$ cat src/rtl/regfile_writeback_pkg.sv
// Shared types for the integer register-file write side.
// The wb_req_t struct is also used by the decode hazard logic.
package regfile_writeback_pkg;
  localparam int REG_IDX_W = 5;
  localparam int XLEN      = 32;
  localparam int NUM_REGS  = 32;

  typedef struct packed {
    logic [REG_IDX_W-1:0] rd;
    logic [XLEN-1:0]      data;
  } wb_req_t;

  function automatic logic [NUM_REGS-1:0] rd_onehot(input logic [REG_IDX_W-1:0] rd);
    rd_onehot     = '0;
    rd_onehot[rd] = 1'b1;
  endfunction
endpackage

$ cat src/rtl/regfile_writeback_wb_fifo.sv
// Synchronous FIFO for long-latency results.
// Also exposes a per-entry valid/rd view used to build the busy mask.
module wb_fifo
  import regfile_writeback_pkg::*;
#(
  parameter int DEPTH = 4
) (
  input  logic                              clk,
  input  logic                              rst,
  input  logic                              push,
  input  logic [REG_IDX_W-1:0]              push_rd,
  input  logic [XLEN-1:0]                   push_data,
  input  logic                              pop,
  output logic [REG_IDX_W-1:0]              head_rd,
  output logic [XLEN-1:0]                   head_data,
  output logic [$clog2(DEPTH):0]            count,
  output logic [DEPTH-1:0]                  entry_vld,
  output logic [DEPTH-1:0][REG_IDX_W-1:0]   entry_rd
);
  localparam int PTR_W = $clog2(DEPTH);
  localparam int CNT_W = PTR_W + 1;

  wb_req_t [DEPTH-1:0] mem_q, mem_d;
  logic [PTR_W-1:0]    wr_ptr_q, wr_ptr_d;
  logic [PTR_W-1:0]    rd_ptr_q, rd_ptr_d;
  logic [CNT_W-1:0]    count_q, count_d;

  always_comb begin
    mem_d    = mem_q;
    wr_ptr_d = wr_ptr_q;
    rd_ptr_d = rd_ptr_q;
    count_d  = count_q;
    if (push) begin
      mem_d[wr_ptr_q].rd   = push_rd;
      mem_d[wr_ptr_q].data = push_data;
      wr_ptr_d             = wr_ptr_q + PTR_W'(1);
    end
    if (pop) rd_ptr_d = rd_ptr_q + PTR_W'(1);
    case ({push, pop})
      2'b10:   count_d = count_q + CNT_W'(1);
      2'b01:   count_d = count_q - CNT_W'(1);
      default: count_d = count_q;
    endcase
  end

  always_ff @(posedge clk) begin
    if (rst) begin
      mem_q    <= '0;
      wr_ptr_q <= '0;
      rd_ptr_q <= '0;
      count_q  <= '0;
    end else begin
      mem_q    <= mem_d;
      wr_ptr_q <= wr_ptr_d;
      rd_ptr_q <= rd_ptr_d;
      count_q  <= count_d;
    end
  end

  assign head_rd   = mem_q[rd_ptr_q].rd;
  assign head_data = mem_q[rd_ptr_q].data;
  assign count     = count_q;

  // Slot i is live when its distance past the read pointer is below the occupancy.
  for (genvar i = 0; i < DEPTH; i++) begin : g_ent
    logic [PTR_W-1:0] offs;
    assign offs         = PTR_W'(i) - rd_ptr_q;
    assign entry_vld[i] = {1'b0, offs} < count_q;
    assign entry_rd[i]  = mem_q[i].rd;
  end
endmodule

$ cat src/rtl/regfile_writeback.sv
// Register-file write port owner: ALU results take priority, buffered
// load/mul results drain through a FIFO with a starvation guard.
module regfile_writeback
  import regfile_writeback_pkg::*;
#(
  parameter int DEPTH        = 4,
  parameter int STARVE_LIMIT = 8
) (
  input  logic                   clk,
  input  logic                   rst,
  input  logic                   a_valid,
  output logic                   a_ready,
  input  logic [4:0]             a_rd,
  input  logic [31:0]            a_data,
  input  logic                   b_valid,
  output logic                   b_ready,
  input  logic [4:0]             b_rd,
  input  logic [31:0]            b_data,
  output logic                   wb_en,
  output logic [4:0]             wb_rd,
  output logic [31:0]            wb_data,
  output logic [31:0]            busy_mask,
  output logic [$clog2(DEPTH):0] fifo_count
);
  localparam int CNT_W = $clog2(DEPTH) + 1;
  localparam int ST_W  = $clog2(STARVE_LIMIT + 1);

  logic [ST_W-1:0]                starve_q, starve_d;
  logic                           wb_en_q, wb_en_d;
  logic [REG_IDX_W-1:0]           wb_rd_q, wb_rd_d;
  logic [XLEN-1:0]                wb_data_q, wb_data_d;
  logic                           fifo_empty, grant_a, pop, push;
  logic [REG_IDX_W-1:0]           head_rd;
  logic [XLEN-1:0]                head_data;
  logic [DEPTH-1:0]               entry_vld;
  logic [DEPTH-1:0][REG_IDX_W-1:0] entry_rd;

  wb_fifo #(.DEPTH(DEPTH)) u_fifo (
    .clk       (clk),
    .rst       (rst),
    .push      (push),
    .push_rd   (b_rd),
    .push_data (b_data),
    .pop       (pop),
    .head_rd   (head_rd),
    .head_data (head_data),
    .count     (fifo_count),
    .entry_vld (entry_vld),
    .entry_rd  (entry_rd)
  );

  assign fifo_empty = (fifo_count == '0);
  assign a_ready    = (starve_q != ST_W'(STARVE_LIMIT));
  assign b_ready    = (fifo_count < CNT_W'(DEPTH));
  assign grant_a    = a_valid && a_ready;
  assign pop        = !grant_a && !fifo_empty;
  // rd 0 results are accepted but never buffered.
  assign push       = b_valid && b_ready && (b_rd != '0);

  always_comb begin
    wb_en_d   = 1'b0;
    wb_rd_d   = wb_rd_q;
    wb_data_d = wb_data_q;
    starve_d  = starve_q;
    if (grant_a) begin
      if (a_rd != '0) begin
        wb_en_d   = 1'b1;
        wb_rd_d   = a_rd;
        wb_data_d = a_data;
      end
    end else if (pop) begin
      wb_en_d   = 1'b1;
      wb_rd_d   = head_rd;
      wb_data_d = head_data;
    end
    if (pop || fifo_empty) starve_d = '0;
    else if (grant_a)      starve_d = starve_q + ST_W'(1);
  end

  always_ff @(posedge clk) begin
    if (rst) begin
      starve_q  <= '0;
      wb_en_q   <= 1'b0;
      wb_rd_q   <= '0;
      wb_data_q <= '0;
    end else begin
      starve_q  <= starve_d;
      wb_en_q   <= wb_en_d;
      wb_rd_q   <= wb_rd_d;
      wb_data_q <= wb_data_d;
    end
  end

  always_comb begin
    busy_mask = '0;
    for (int i = 0; i < DEPTH; i++)
      if (entry_vld[i]) busy_mask = busy_mask | rd_onehot(entry_rd[i]);
    busy_mask[0] = 1'b0;
  end

  assign wb_en   = wb_en_q;
  assign wb_rd   = wb_rd_q;
  assign wb_data = wb_data_q;
endmodule
$ cat config.mk
export PLATFORM = ihp-sg13g2
export DESIGN_NAME = regfile_writeback
export DESIGN_NICKNAME = d
export VERILOG_FILES = /design/src/rtl/regfile_writeback_pkg.sv /design/src/rtl/regfile_writeback_wb_fifo.sv /design/src/rtl/regfile_writeback.sv
export SDC_FILE = /design/constraint.sdc
export NUM_CORES = 1
export LEC_CHECK = 0
export BUFFER_PORTS_ARGS = -buffer_cell sg13g2_buf_2
export CAP_MARGIN = 25
export CORE_UTILIZATION = 35
export DETAILED_ROUTE_END_ITERATION = 8
export MAX_ROUTING_LAYER = Metal4
export PLACE_DENSITY = 0.56
export SYNTH_ARGS = -nofsm -noshare
export SYNTH_HDL_FRONTEND = slang
export SYNTH_HIERARCHICAL = 1
export SYNTH_SLANG_ARGS = --single-unit
export TNS_END_PERCENT = 30
$ cat constraint.sdc
create_clock -name clk -period 2.72 [get_ports clk]
set_input_delay 0.136 -clock clk [delete_from_list [all_inputs] [get_ports clk]]
set_output_delay 0.136 -clock clk [all_outputs]
set_load 0.02 [all_outputs]
Word-level counts from Yosys, hierarchy flattened:

Index checks and enable logic that the tools add are counted.

* ROM bits: 0
* register bits: 197
* latch bits: 0
* output and inout port bits: 75
* memories kept: 0
* bits in writable memories: 0
* bits of input ports: 78

* multiplexer cells: 30
* div/mod/pow operators: 0
* shift operators: 0
* add/subtract/negate cells: 9
* reductions and logical operators: 19
* $mul: 0
* bitwise gates (word level): 3
* eq/ne operators: 4
* order comparisons: 16

Operator list (number)
* 148-bit bitwise mux: 2
* 32-bit 2-to-1 mux: 8
* 37-bit demux with 2-bit select: 2
* 32-bit bitwise OR: 3
* 37-bit binary-select mux with 2-bit select: 1
* 37-bit 2-to-1 mux: 2
* 5-bit by 6-bit less-than comparator with 1-bit output (second input constant): 4
* 1-bit demux with 5-bit select: 4
* 5-bit by 1-bit greater-or-equal comparator with 1-bit output (second input constant): 4
* 5-bit 2-to-1 mux: 3
* 2-bit by 3-bit less-than comparator with 1-bit output: 4
* 5-bit nonzero test: 2
* 1-bit logical AND: 9
* 1-bit 2-to-1 mux: 7
* 2-bit by 3-bit less-than comparator with 1-bit output (second input constant): 2
* 3-bit case mux with 2 select lines: 1
* 2-bit by 1-bit adder with 2-bit output (second input constant): 2
* 4-bit by 1-bit adder with 4-bit output (second input constant): 1
* 4-bit inequality test (second input constant): 1
* 2-bit nonzero test: 2
* 1-bit by 2-bit subtractor with 2-bit output (first input constant): 2
* 2-bit subtractor (first input constant): 2
* 3-bit by 1-bit adder with 3-bit output (second input constant): 1
* 3-bit logical NOT: 1
* other kinds (10): 11

Depth between registers and ports, before layout:

Gate-level depths: netlist (run 1).

* word-level depth: 11
* depth in mapped cells: 10
* mapped depth without buffers: 7

Hierarchy:

Netlist (run 1), hierarchy kept.

By module, submodules not included
* wb_fifo: cells each 742, area an instance 14315.5 um^2, times used 1
* regfile_writeback: cells each 419, area an instance 6099.8 um^2, times used 1

Worst setup path after synthesis (run 1):

OpenSTA, ideal clock, no wires.

* path kind: reg2out
* from: register u_fifo.count_q[0] (netlist: u_fifo/count[0])
* to: output busy_mask[22]
* data arrival time: 1.213 ns
* stages on the path, launching flop included: 10
* setup slack: 1.371 ns
* required time: 2.584 ns
* path buffers: 2
* cells stage by stage: dfrbpq_1 -> buf_1 -> o21ai_1 -> nand2_1 -> a21o_1 -> nor2b_1 -> and2_1 -> buf_1 -> nand2b_1 -> nand4_1

RTL lines
* from (decl): RTL line regfile_writeback_wb_fifo.sv:26 `logic [CNT_W-1:0] count_q, count_d;`
* from (signal assigned): RTL line regfile_writeback_wb_fifo.sv:56 `count_q <= count_d;`
* 2-bit by 3-bit less-than comparator with 1-bit output (*): RTL line regfile_writeback_wb_fifo.sv:68 `assign entry_vld[i] = {1'b0, offs} < count_q;`
* net entry_vld[2]: RTL line regfile_writeback.sv:35 `logic [DEPTH-1:0] entry_vld;`
* 32-bit 2-to-1 mux (*): RTL line regfile_writeback.sv:97 `if (entry_vld[i]) busy_mask = busy_mask | rd_onehot(entry_rd[i]);`
* 32-bit bitwise OR: RTL line regfile_writeback.sv:97
* 32-bit 2-to-1 mux (*): RTL line regfile_writeback.sv:97
* to (decl): RTL line regfile_writeback.sv:22 `output logic [31:0] busy_mask,`

Mark *: on every way through the listed nets, which the timed path passes. The rest lies on a longest branch.

Worst setup path in the final report (run 1):

* from: register u_fifo.rd_ptr_q[0]
* to: output busy_mask[12]

RTL lines
* from (decl): RTL line regfile_writeback_wb_fifo.sv:25 `logic [PTR_W-1:0] rd_ptr_q, rd_ptr_d;`
* from (signal assigned): RTL line regfile_writeback_wb_fifo.sv:55 `rd_ptr_q <= rd_ptr_d;`
* 2-bit subtractor: RTL line regfile_writeback_wb_fifo.sv:67 `assign offs = PTR_W'(i) - rd_ptr_q;`
* 2-bit by 3-bit less-than comparator with 1-bit output: RTL line regfile_writeback_wb_fifo.sv:68
* net entry_vld[3]: RTL line regfile_writeback.sv:35
* 32-bit 2-to-1 mux: RTL line regfile_writeback.sv:97

The timed path passes the listed nets, and every way through them passes these cells.

==> impl_results.md, run 1 <==
* Total GRT Usage at 0.113
* Yosys top cell area share at 0.473
* First-pass GRT wire length at 72.6 mm
* RSZ-0062 raised after global routing: no
* Cell Area, Synth at just over 20,000 sq um
* CP Launch Type: flop
* Residual DRC at 0
* Finished Cell Area at 24,800 sq um
* Top FF cell, synth: dfrbpq_1
* Cts bufs inserted at 49
* Most frequent cells in the layout: dfrbpq_1, tiehi, buf_2, nand2_1, buf_1
* Sequential area share after synthesis at 0.473
* Ranking of synthesized cells by area: dfrbpq_1, mux2_1, mux4_1, nand2_1, a21oi_1
* Core area at 57,400 sq um
* Synth cell types at 34
* Gate Count Post-Synth at between 1,000 and 1,500
* Rows at 63
* # diodes at 0
* Final worst setup slack at 0.611 ns
* Die W at between 200 and 300 um
* Mean Syn Cell Area at approximately 18 sq um
* WS Path Type: reg -> out
* TritonCTS clock tree: built
* Place WS at 0.880 ns
* Slew Limit Fails at 0
* Crit path required time at around 2.6 ns
* Starting Density at 0.356
* Filler cells at between 3,000 and 4,000
* Metal3 WL at 23.5 mm
* Metal2 wire length at 23.0 mm
* Synth Register Bits at 197
* CP Depth at 8
* Post-synthesis simple-gate area fraction at 0.208
* Area Overhead vs Synth at 21.5%
* Clk_skew at a little under 0.01 ns
* Critical path endpoint: busy_mask[12]
* CP cell instances: buf_1, a22oi_1, o21ai_1, nor2b_1, nor2b_1, a22oi_1, nand2_1, buf_2
* Avg WL per Cell at ~30 um
* Max-Cap Viols at 0
* DR WL Metal4 at 1.19 mm
* # H-tree levels at 5
* Chip Height at 277 um
* Routability cong. at 0.598
* Worst hold path type: in -> reg
* Detailed-route via count at between 9,000 and 10,000
* Clock transition at path regs at 0.03 ns
* Worst r2r src: u_fifo/count[2]
* CP max stage cell: nor2b_1
* Final Non-Filler Cells at ~1,600
* Die area at roughly 76,000 sq um
* # setup viols final at 0
* Post-synthesis compound-gate area fraction at 0.101
* Outcome: finished, violations left
* Crit path capture type: primary output
* Final Hold Fails at 0
* First DRT Iteration DRCs at roughly 400
* Ratio of cells with drive above 1 in the final layout at 0.152
* Static Leakage at ~2200 nW
* Cell family with most CP delay: simple AND/OR/NAND/NOR gates
* Tap Cells at 0
* Vias/cell at between 5 and 6
* Slew @ Worst Pin at 0.476 ns
* Clock latency on the worst-skew pair at about 0.38 ns
* Critical path origin: u_fifo/rd_ptr_q[0]
* Pwr/cell area at 373 nW/um^2
* Vias in the first global route at about 10,000
* Setup TNS Final at 0 ns
* Critical Path Fanout Max at 8
* Crit path DAT at ~2 ns
* Peak VDD IR at approximately 5.6 mV
* CTS max path bufs at 3
* Post_cts resized at 0
* Reg2Reg Depth at 8
* Initial DRT Pass Iterations at 4
* Largest net degree at the start of global routing at 17
* Ys Warns at 4
* Max_slew headroom at 0.810
* WP buf/inv at 2
* Reg2reg end: u_fifo/mem_q[133]
* Fmax at 0.474 GHz
* Largest area contributor in the netlist: dfrbpq_1
* Dpl cell area at 22,700 sq um
* Io pins at 153
* Worst stage delay on the critical path at between 0.3 and 0.4 ns
* # placed instances at approximately 1,500
* WL final at around 48 mm
* Clock root buffer: buf_8
* Max-fanout violation count at 1
* R2r setup slk at ~0.87 ns
* Antenna violations before repair at 0
* Number of nets with antenna violations after routing at 0
* Power Total at roughly 0.0093 W
* Hold path start: a_valid
* Failing checks: fanout limit
* Main combinational cell family by area after synthesis: simple AND/OR/NAND/NOR gates
* Min Clock Period, post-route at between 2 and 2.5 ns
* Multiplexer area fraction after synthesis at 0.139
* Remaining global-route overflow at 0
* Period Utilization, post-route at 0.775
* Port Buffers at ~150
* Clock sinks at about 200
* Post-synthesis xor/xnor area fraction at 0.00498
* Post-DP HPWL at ~37 mm
* # nets final at 1,671
## routing by layer
metal / share of wire / track usage / vias to the layer above
Metal4: 0.025 / 0.00248 / 0
Metal3: 0.49 / 0.143 / 193
Metal1: - / - / 4902
Metal5: 0 / - / -
Metal2: 0.48 / 0.185 / 4329
## through the flow
stage	hold slack (ns)	utilization
final	0.0237	0.432
after global routing	0.00142	0.432
after CTS	0.00916	0.432
after detailed placement	0.290	0.395
after global placement	0.286	0.395
after floorplan	0.242	-
## kinds of logic after synthesis
kind of cell	Yosys count
AOI/OAI and AO/OA	216
xor gates and xnor gates	7
buffers and inverters	133
DFF	197
muxes	116
other	3
and+or+nand+nor	489
## final cells by class
cell class	count	area (sq um)	area share
Sequential cell	197	9650	0.389
Tie cell	198	1440	0.0579
Clock inverter	5	27.2	0.00110
Timing Repair Buffer	308	2860	0.115
Multi-Input combinational cell	828	9270	0.374
Inverter	11	59.9	0.00241
Clock buffer	49	1500	0.0606
## repair_timing
action	4_1_cts	5_1_grt
endpoints found under the hold margin	113	0
hold buffers	38	0
setup buffers	0	0
## state kept, by name, summed over array words and instances, names as in the netlist
signal           flops
starve_q             4
u_fifo/count         3
u_fifo/entry_rd     20
u_fifo/mem_q       128
u_fifo/rd_ptr_q      2
u_fifo/wr_ptr_q      2
wb_data             32
wb_en                1
wb_rd                5
## report_power, final
part / total (W) / switching [W] / internal, W
sequential: 0.00449 / 0.000132 / 0.00436
clock: 0.00267 / 0.000918 / 0.00175
combinational: 0.00209 / 0.00109 / 0.00100
## how the worst min path moves through the flow
stage / cells after the start / to / slack, ns
detailed placement: 2 / u_fifo/mem_q[81] / 0.29
global route: 4 / starve_q[2] / 0.001
finish: 4 / starve_q[1] / 0.02
floorplan: 2 / u_fifo/entry_rd[15] / 0.24
CTS: 4 / starve_q[1] / 0.009
global placement: 2 / u_fifo/mem_q[141] / 0.29
## worst min-delay path: cells and delay by family
kind                   cells  cell delay, ns
buffers and inverters      1            0.07
AND/OR/NAND/NOR            2            0.08
XOR/XNOR                   1            0.08
## synthesized netlist by cell type (7+ instances only)
cell type  count
dfrbpq_1     197
nand2_1      152
a21oi_1      115
nand3_1       80
nor2_1        79
mux2_1        78
buf_1         65
a22oi_1       57
nor2b_1       55
o21ai_1       41
mux4_1        37
nor3_1        32
buf_2         25
nor2_2        19
nor3_2        19
nand2b_1      17
buf_4         16
and2_1        15
buf_8         11
inv_1         11
and3_1         7
No activity file was read; power rests on OpenSTA's default activity.
==> run 2: changes to the inputs <==
clock period = 2.1 ns   (was 2.72 ns; I/O delays follow)
==> impl_results.md, run 2 (synthesized netlist as in run 1, its figures left out) <==
* Outcome: finished, violations left (unchanged)
* Final Hold Fails at 0 (unchanged)
* Fmax at around 0.52 GHz
* Starting Density at 0.356 (unchanged)
* Crit path required time at 2.00 ns (was 2.58 ns)
* Residual DRC at 0 (unchanged)
* Die W at 277 um (unchanged)
* Max-fanout violation count at 1 (unchanged)
* R2r setup slk at 0.36 ns (was 0.87 ns)
* Routability cong. at 0.611 (was 0.598)
* Critical Path Fanout Max at 7 (was 8)
* # nets final at 1,687 (was 1,671)
* Period Utilization, post-route at 0.919
* Peak VDD IR at 8.88 mV (was 5.58 mV)
* Initial DRT Pass Iterations at 5 (was 4)
* First DRT Iteration DRCs at 418 (was 401)
* Clock latency on the worst-skew pair at 0.38 ns (about the same)
* Worst hold path type: in -> reg (unchanged)
* TritonCTS clock tree: built (unchanged)
* Power Total at 0.0121 W (was 0.00926 W)
* Hold path start: a_data[16] (was a_valid)
* WL final at 47.0 mm (was 47.7 mm)
* Hold_ws at 0.0323 ns (was 0.0237 ns)
* Max-Cap Viols at 0 (unchanged)
* Crit path DAT at 1.83 ns (was 1.97 ns)
* Slew @ Worst Pin at 0.410 ns (was 0.476 ns)
* Most frequent cells in the layout: tiehi, dfrbpq_1, buf_2, nand2_1, buf_1 (was dfrbpq_1, tiehi, buf_2, nand2_1, buf_1)
* Finished Cell Area at 25,000 sq um (was 24,800 sq um)
* Remaining global-route overflow at 0 (unchanged)
* Pwr/cell area at 482 nW/um^2 (was 373 nW/um^2)
* Total GRT Usage at 0.110 (was 0.113)
* Slew Limit Fails at 0 (unchanged)
* RSZ-0062 raised after global routing: no (unchanged)
* Area Overhead vs Synth at 22.7% (was 21.5%)
* Clock transition at path regs at 0.03 ns (about the same)
* Port Buffers at 151 (unchanged)
* Core area at 57,400 sq um (unchanged)
* CP max stage cell: dfrbpq_1 (was nor2b_1)
* Antenna violations before repair at 0 (unchanged)
* # diodes at 0 (unchanged)
* Clock root buffer: buf_8 (unchanged)
* Largest net degree at the start of global routing at 17 (unchanged)
* Worst stage delay on the critical path at 0.26 ns (was 0.34 ns)
* # H-tree levels at 5 (unchanged)
* Cts bufs inserted at 49 (unchanged)
* Die area at 76,500 sq um (unchanged)
* Chip Height at 277 um (unchanged)
* Dpl cell area at 22,700 sq um (about the same)
* First-pass GRT wire length at 70.8 mm (was 72.6 mm)
* Rows at 63 (unchanged)
* Crit path capture type: primary output (unchanged)
* Detailed-route via count at 9,565 (was 9,424)
* Hold Path Sink: wb_data[16] (was starve_q[1])
* Ratio of cells with drive above 1 in the final layout at 0.163 (was 0.152)
* Io pins at 153 (unchanged)
* Biggest register: u_fifo/mem_q (unchanged)
* Static Leakage at 2150 nW (was 2160 nW)
* Clock sinks at 197 (unchanged)
* # setup viols final at 0 (unchanged)
* Most common cell after layout, fill and taps aside: tiehi
* Vias in the first global route at 10,100 (was 10,200)
* WS Path Type: reg -> out (unchanged)
* CP Launch Type: flop (unchanged)
* Worst r2r src: u_fifo/count[2] (unchanged)
* Failing checks: fanout limit (unchanged)
* Number of nets with antenna violations after routing at 0 (unchanged)
* Avg WL per Cell at 29.2 um (was 29.9 um)
* Max_slew headroom at 0.837 (was 0.810)
* Reg2Reg Depth at 8 (unchanged)
* CTS max path bufs at 3 (unchanged)
* Min Clock Period, post-route at 1.93 ns
* Hold path depth at 4 (unchanged)
* Reg2reg end: u_fifo/mem_q[79] (was u_fifo/mem_q[133])
* CP cell instances: buf_1, nor2_1, a21oi_1, a21o_1, nor2b_1, nor2b_2, a22oi_1, nand2_1, buf_2 (was buf_1, a22oi_1, o21ai_1, nor2b_1, nor2b_1, a22oi_1, nand2_1, buf_2)
* Number of flip-flops in the largest register at 128 (unchanged)
* Clk_skew at 0.00513 ns (was 0.00973 ns)
* Setup TNS Final at 0 ns (unchanged)
* Vias/cell at 5.93 (was 5.90)
* Tap Cells at 0 (unchanged)
* Post-DP HPWL at 36.8 mm (was 37.3 mm)
[run 2: cell type report]
type                            count  area, sq um
Clock buffer                       49         1500
Inverter                           11         59.9
Clock inverter                      5         27.2
Multi-Input combinational cell    828         9300
Timing Repair Buffer              324         3070
Sequential cell                   197         9650
Tie cell                          198         1440
Fill cell                        3486        32300
[run 2: per-stage QoR]
step / setup slack, ns / cells / utilization
6_report: 0.169 / 1612 / 0.436
3_3_place_gp: 0.411 / 1513 / 0.396
2_1_floorplan: 0.771 / 1356 / -
5_1_grt: 0.0255 / 1612 / 0.436
4_1_cts: 0.00682 / 1608 / 0.435
3_5_place_dp: 0.356 / 1513 / 0.396
[run 2: worst max-delay path by stage]
stage                       startpoint          endpoint  slack, ns
global placement    u_fifo/rd_ptr_q[0]      busy_mask[4]       0.41
global route        u_fifo/rd_ptr_q[1]     busy_mask[16]       0.03
detailed placement     u_fifo/count[2]  u_fifo/mem_q[10]       0.36
finish                 u_fifo/count[1]      busy_mask[4]       0.17
CTS                 u_fifo/rd_ptr_q[0]     busy_mask[16]      0.007
floorplan                  starve_q[1]   u_fifo/count[2]       0.77
[run 2: timing repair]
| action | CTS | global route |
|---|---|---|
| setup buffers | 0 | 1 |
| pin swaps | 0 | 0 |
| endpoints found under the setup margin | 7 | 21 |
| hold buffers | 41 | 3 |
| hold endpoints to repair | 124 | 3 |
| resized for setup | 3 | 7 |
[run 2: where the power goes]
| group | switching (W) | internal, W |
|---|---|---|
| logic | 0.00142 | 0.00135 |
| clock network | 0.00119 | 0.00227 |
| registers | 0.000193 | 0.00565 |
[run 2: routing by layer]
metal / global-route usage / routed length (um) / up-vias
Metal4: 0.00288 / 1450 / 0
Metal5: - / 0 / -
Metal1: - / - / 4933
Metal3: 0.141 / 23000 / 251
Metal2: 0.178 / 22600 / 4381
[run 2: critical path: cells and delay by family (launching register included)]
| kind | cells | cell delay (ns) |
|---|---|---|
| buffers and inverters | 2 | 0.27 |
| AOI/OAI and AO/OA | 3 | 0.38 |
| DFF | 1 | 0.26 |
| and+or+nand+nor | 4 | 0.56 |
==> run 3: changes to the inputs <==
CORE_MARGIN = 20   (was unset)
CTS_BUF_LIST = sg13g2_buf_4 sg13g2_buf_8 sg13g2_buf_16   (was unset)
==> impl_results.md, run 3 (synthesized netlist as in run 1, its figures left out) <==
* Worst hold path type: in -> reg (unchanged)
* Critical Path Fanout Max at 8 (was 7)
* Rows at 63 (unchanged)
* Number of nets with antenna violations after routing at 0 (unchanged)
* Hold path depth at 4 (unchanged)
* CTS max path bufs at 3 (unchanged)
* Io pins at 153 (unchanged)
* Worst stage delay on the critical path at 0.32 ns (was 0.26 ns)
* Largest net degree at the start of global routing at 17 (unchanged)
* CP max stage cell: nor2b_1 (was dfrbpq_1)
* Crit path capture type: primary output (unchanged)
* Power Total at 0.0120 W (was 0.0121 W)
* Crit path DAT at 1.82 ns (was 1.83 ns)
* Antenna violations before repair at 0 (unchanged)
* Slew @ Worst Pin at 0.437 ns (was 0.410 ns)
* Tap Cells at 0 (unchanged)
* Cts bufs inserted at 49 (unchanged)
* Vias/cell at 5.81 (was 5.93)
* # H-tree levels at 5 (unchanged)
* Reg2reg end: u_fifo/mem_q[5] (was u_fifo/mem_q[79])
* Metal3 WL at 23.5 mm (was 23.0 mm)
* CP Launch Type: flop (unchanged)
* Clock transition at path regs at 0.03 ns (about the same)
* Fmax at 0.518 GHz (about the same)
* DR WL Metal4 at 1.65 mm (was 1.45 mm)
* Clock latency on the worst-skew pair at 0.38 ns (about the same)
* TritonCTS clock tree: built (unchanged)
* Die W at 282 um (was 277 um)
* First DRT Iteration DRCs at 395 (was 418)
* Max_slew headroom at 0.826 (was 0.837)
* Ratio of cells with drive above 1 in the final layout at 0.157 (was 0.163)
* RSZ-0062 raised after global routing: no (unchanged)
* Slew Limit Fails at 0 (unchanged)
* Crit path required time at 2.00 ns (about the same)
* Multi-input logic area at 9290 sq um (was 9300 sq um)
* Most used cell, CP: nor2b_1
* Final core utilization at 0.441 (was 0.436)
* Hold Path Sink: wb_data[1] (was wb_data[16])
* # placed instances at 1,518 (was 1,513)
* Outcome: finished, violations left (unchanged)
* Starting Density at 0.356 (unchanged)
* Clk_skew at 0.00721 ns (was 0.00513 ns)
* CP cell instances: buf_1, nor2_1, a21oi_1, a21o_1, nor2b_1, nor2b_1, a22oi_1, nand2_1, buf_2 (was buf_1, nor2_1, a21oi_1, a21o_1, nor2b_1, nor2b_2, a22oi_1, nand2_1, buf_2)
* Chip Height at 282 um (was 277 um)
* Final Hold Fails at 0 (unchanged)
* R2r setup slk at 0.45 ns (was 0.36 ns)
* Most frequent cells in the layout: dfrbpq_1, tiehi, buf_2, nand2_1, buf_1 (was tiehi, dfrbpq_1, buf_2, nand2_1, buf_1)
* Vias in the first global route at 10,300 (was 10,100)
* Peak VDD IR at 34.7 mV (was 8.88 mV)
* Metal2 wire length at 23.3 mm (was 22.6 mm)
* Clock sinks at 197 (unchanged)
* Residual DRC at 0 (unchanged)
* # nets final at 1,705 (was 1,687)
* Reg2Reg Depth at 8 (unchanged)
* Detailed-route via count at 9,463 (was 9,565)
* Area Overhead vs Synth at 23.9% (was 22.7%)
* Clock root buffer: buf_8 (unchanged)
* Avg WL per Cell at 29.7 um (was 29.2 um)
* WL final at 48.4 mm (was 47.0 mm)
* Core area at 57,400 sq um (unchanged)
* Max-fanout violation count at 1 (unchanged)
* Worst r2r src: u_fifo/count[2] (unchanged)
* Min Clock Period, post-route at 1.93 ns (about the same)
* WS Path Type: reg -> out (unchanged)
* Period Utilization, post-route at 0.918 (was 0.919)
* First-pass GRT wire length at 73.5 mm (was 70.8 mm)
* # diodes at 0 (unchanged)
* Biggest register: u_fifo/mem_q (unchanged)
* Die area at 79,300 sq um (was 76,500 sq um)
* Post-DP HPWL at 37.7 mm (was 36.8 mm)
* Number of flip-flops in the largest register at 128 (unchanged)
* Remaining global-route overflow at 0 (unchanged)
* Hold path start: a_data[1] (was a_data[16])
* Final Non-Filler Cells at 1,630 (was 1,612)
* Initial DRT Pass Iterations at 4 (was 5)
* Routability cong. at 0.658 (was 0.611)
* Max-Cap Viols at 0 (unchanged)
* # setup viols final at 0 (unchanged)
* Static Leakage at 2130 nW (was 2150 nW)
* Failing checks: fanout limit (unchanged)
* Filler cells at 3,499 (was 3,486)
* Setup TNS Final at 0 ns (unchanged)
* Port Buffers at 151 (unchanged)
* Pwr/cell area at 476 nW/um^2 (was 482 nW/um^2)
* Total GRT Usage at 0.110 (about the same)
* FF/Latch Area at 9650 sq um (about the same)
-- run 3: changes by cell type in the layout (fill, tap and decap cells not counted), sizes merged --
cell         delta
dlygate4sd3    +14
buf             +4
-- run 3: through the flow --
stage                     setup slack, ns  hold WS [ns]  area [sq um]
final                               0.171        0.0364         25300
after global routing               0.0147       0.00510         25300
after CTS                          0.0601       0.00668         25300
after detailed placement            0.460         0.290         22800
after global placement              0.462         0.287         22800
after floorplan                     0.771         0.211         21800
-- run 3: per-layer routing --
metal,GRT usage,vias to the layer above,part of all wire
Metal1,-,4972,-
Metal2,0.180,4277,0.48
Metal3,0.139,214,0.49
Metal4,0.00363,0,0.034
Metal5,-,-,0
-- run 3: worst max path at each step --
stage / startpoint / endpoint / slack [ns] / depth (start not counted)
floorplan: starve_q[1] / u_fifo/count[2] / 0.77 / 10
global placement: b_rd[3] / u_fifo/entry_rd[6] / 0.46 / 9
detailed placement: u_fifo/count[2] / u_fifo/mem_q[7] / 0.46 / 8
CTS: u_fifo/rd_ptr_q[1] / busy_mask[10] / 0.06 / 8
global route: u_fifo/count[1] / busy_mask[28] / 0.01 / 9
finish: u_fifo/count[1] / busy_mask[16] / 0.17 / 9
-- run 3: area by class of cell --
class / instances / share of cell area
flip-flops and latches: 197 / 0.382
multi-input cells: 828 / 0.367
repair buffers: 342 / 0.131
clock buffers: 49 / 0.0595
tie cells: 198 / 0.0568
inverters: 11 / 0.00237
clock inverters: 5 / 0.00108
-- run 3: critical path, delay by kind of cell, from the launching register on --
family / cells / cell delay [ns]
AOI/OAI and AO/OA: 3 / 0.37
DFF: 1 / 0.20
and+or+nand+nor: 4 / 0.61
buffers and inverters: 2 / 0.28
-- run 3: what timing repair did --
item / in CTS / in global routing
setup endpoints to repair: 0 / 16
hold buffers: 58 / 0
gates resized for setup: 0 / 6
endpoints found under the hold margin: 144 / 0
setup buffers: 0 / 0
-- run 3: power breakdown --
part           switching (W)  total, W  internal, W
logic                0.00141   0.00276      0.00135
registers           0.000183   0.00583      0.00564
clock network        0.00119   0.00346      0.00227
total                0.00279    0.0120      0.00926
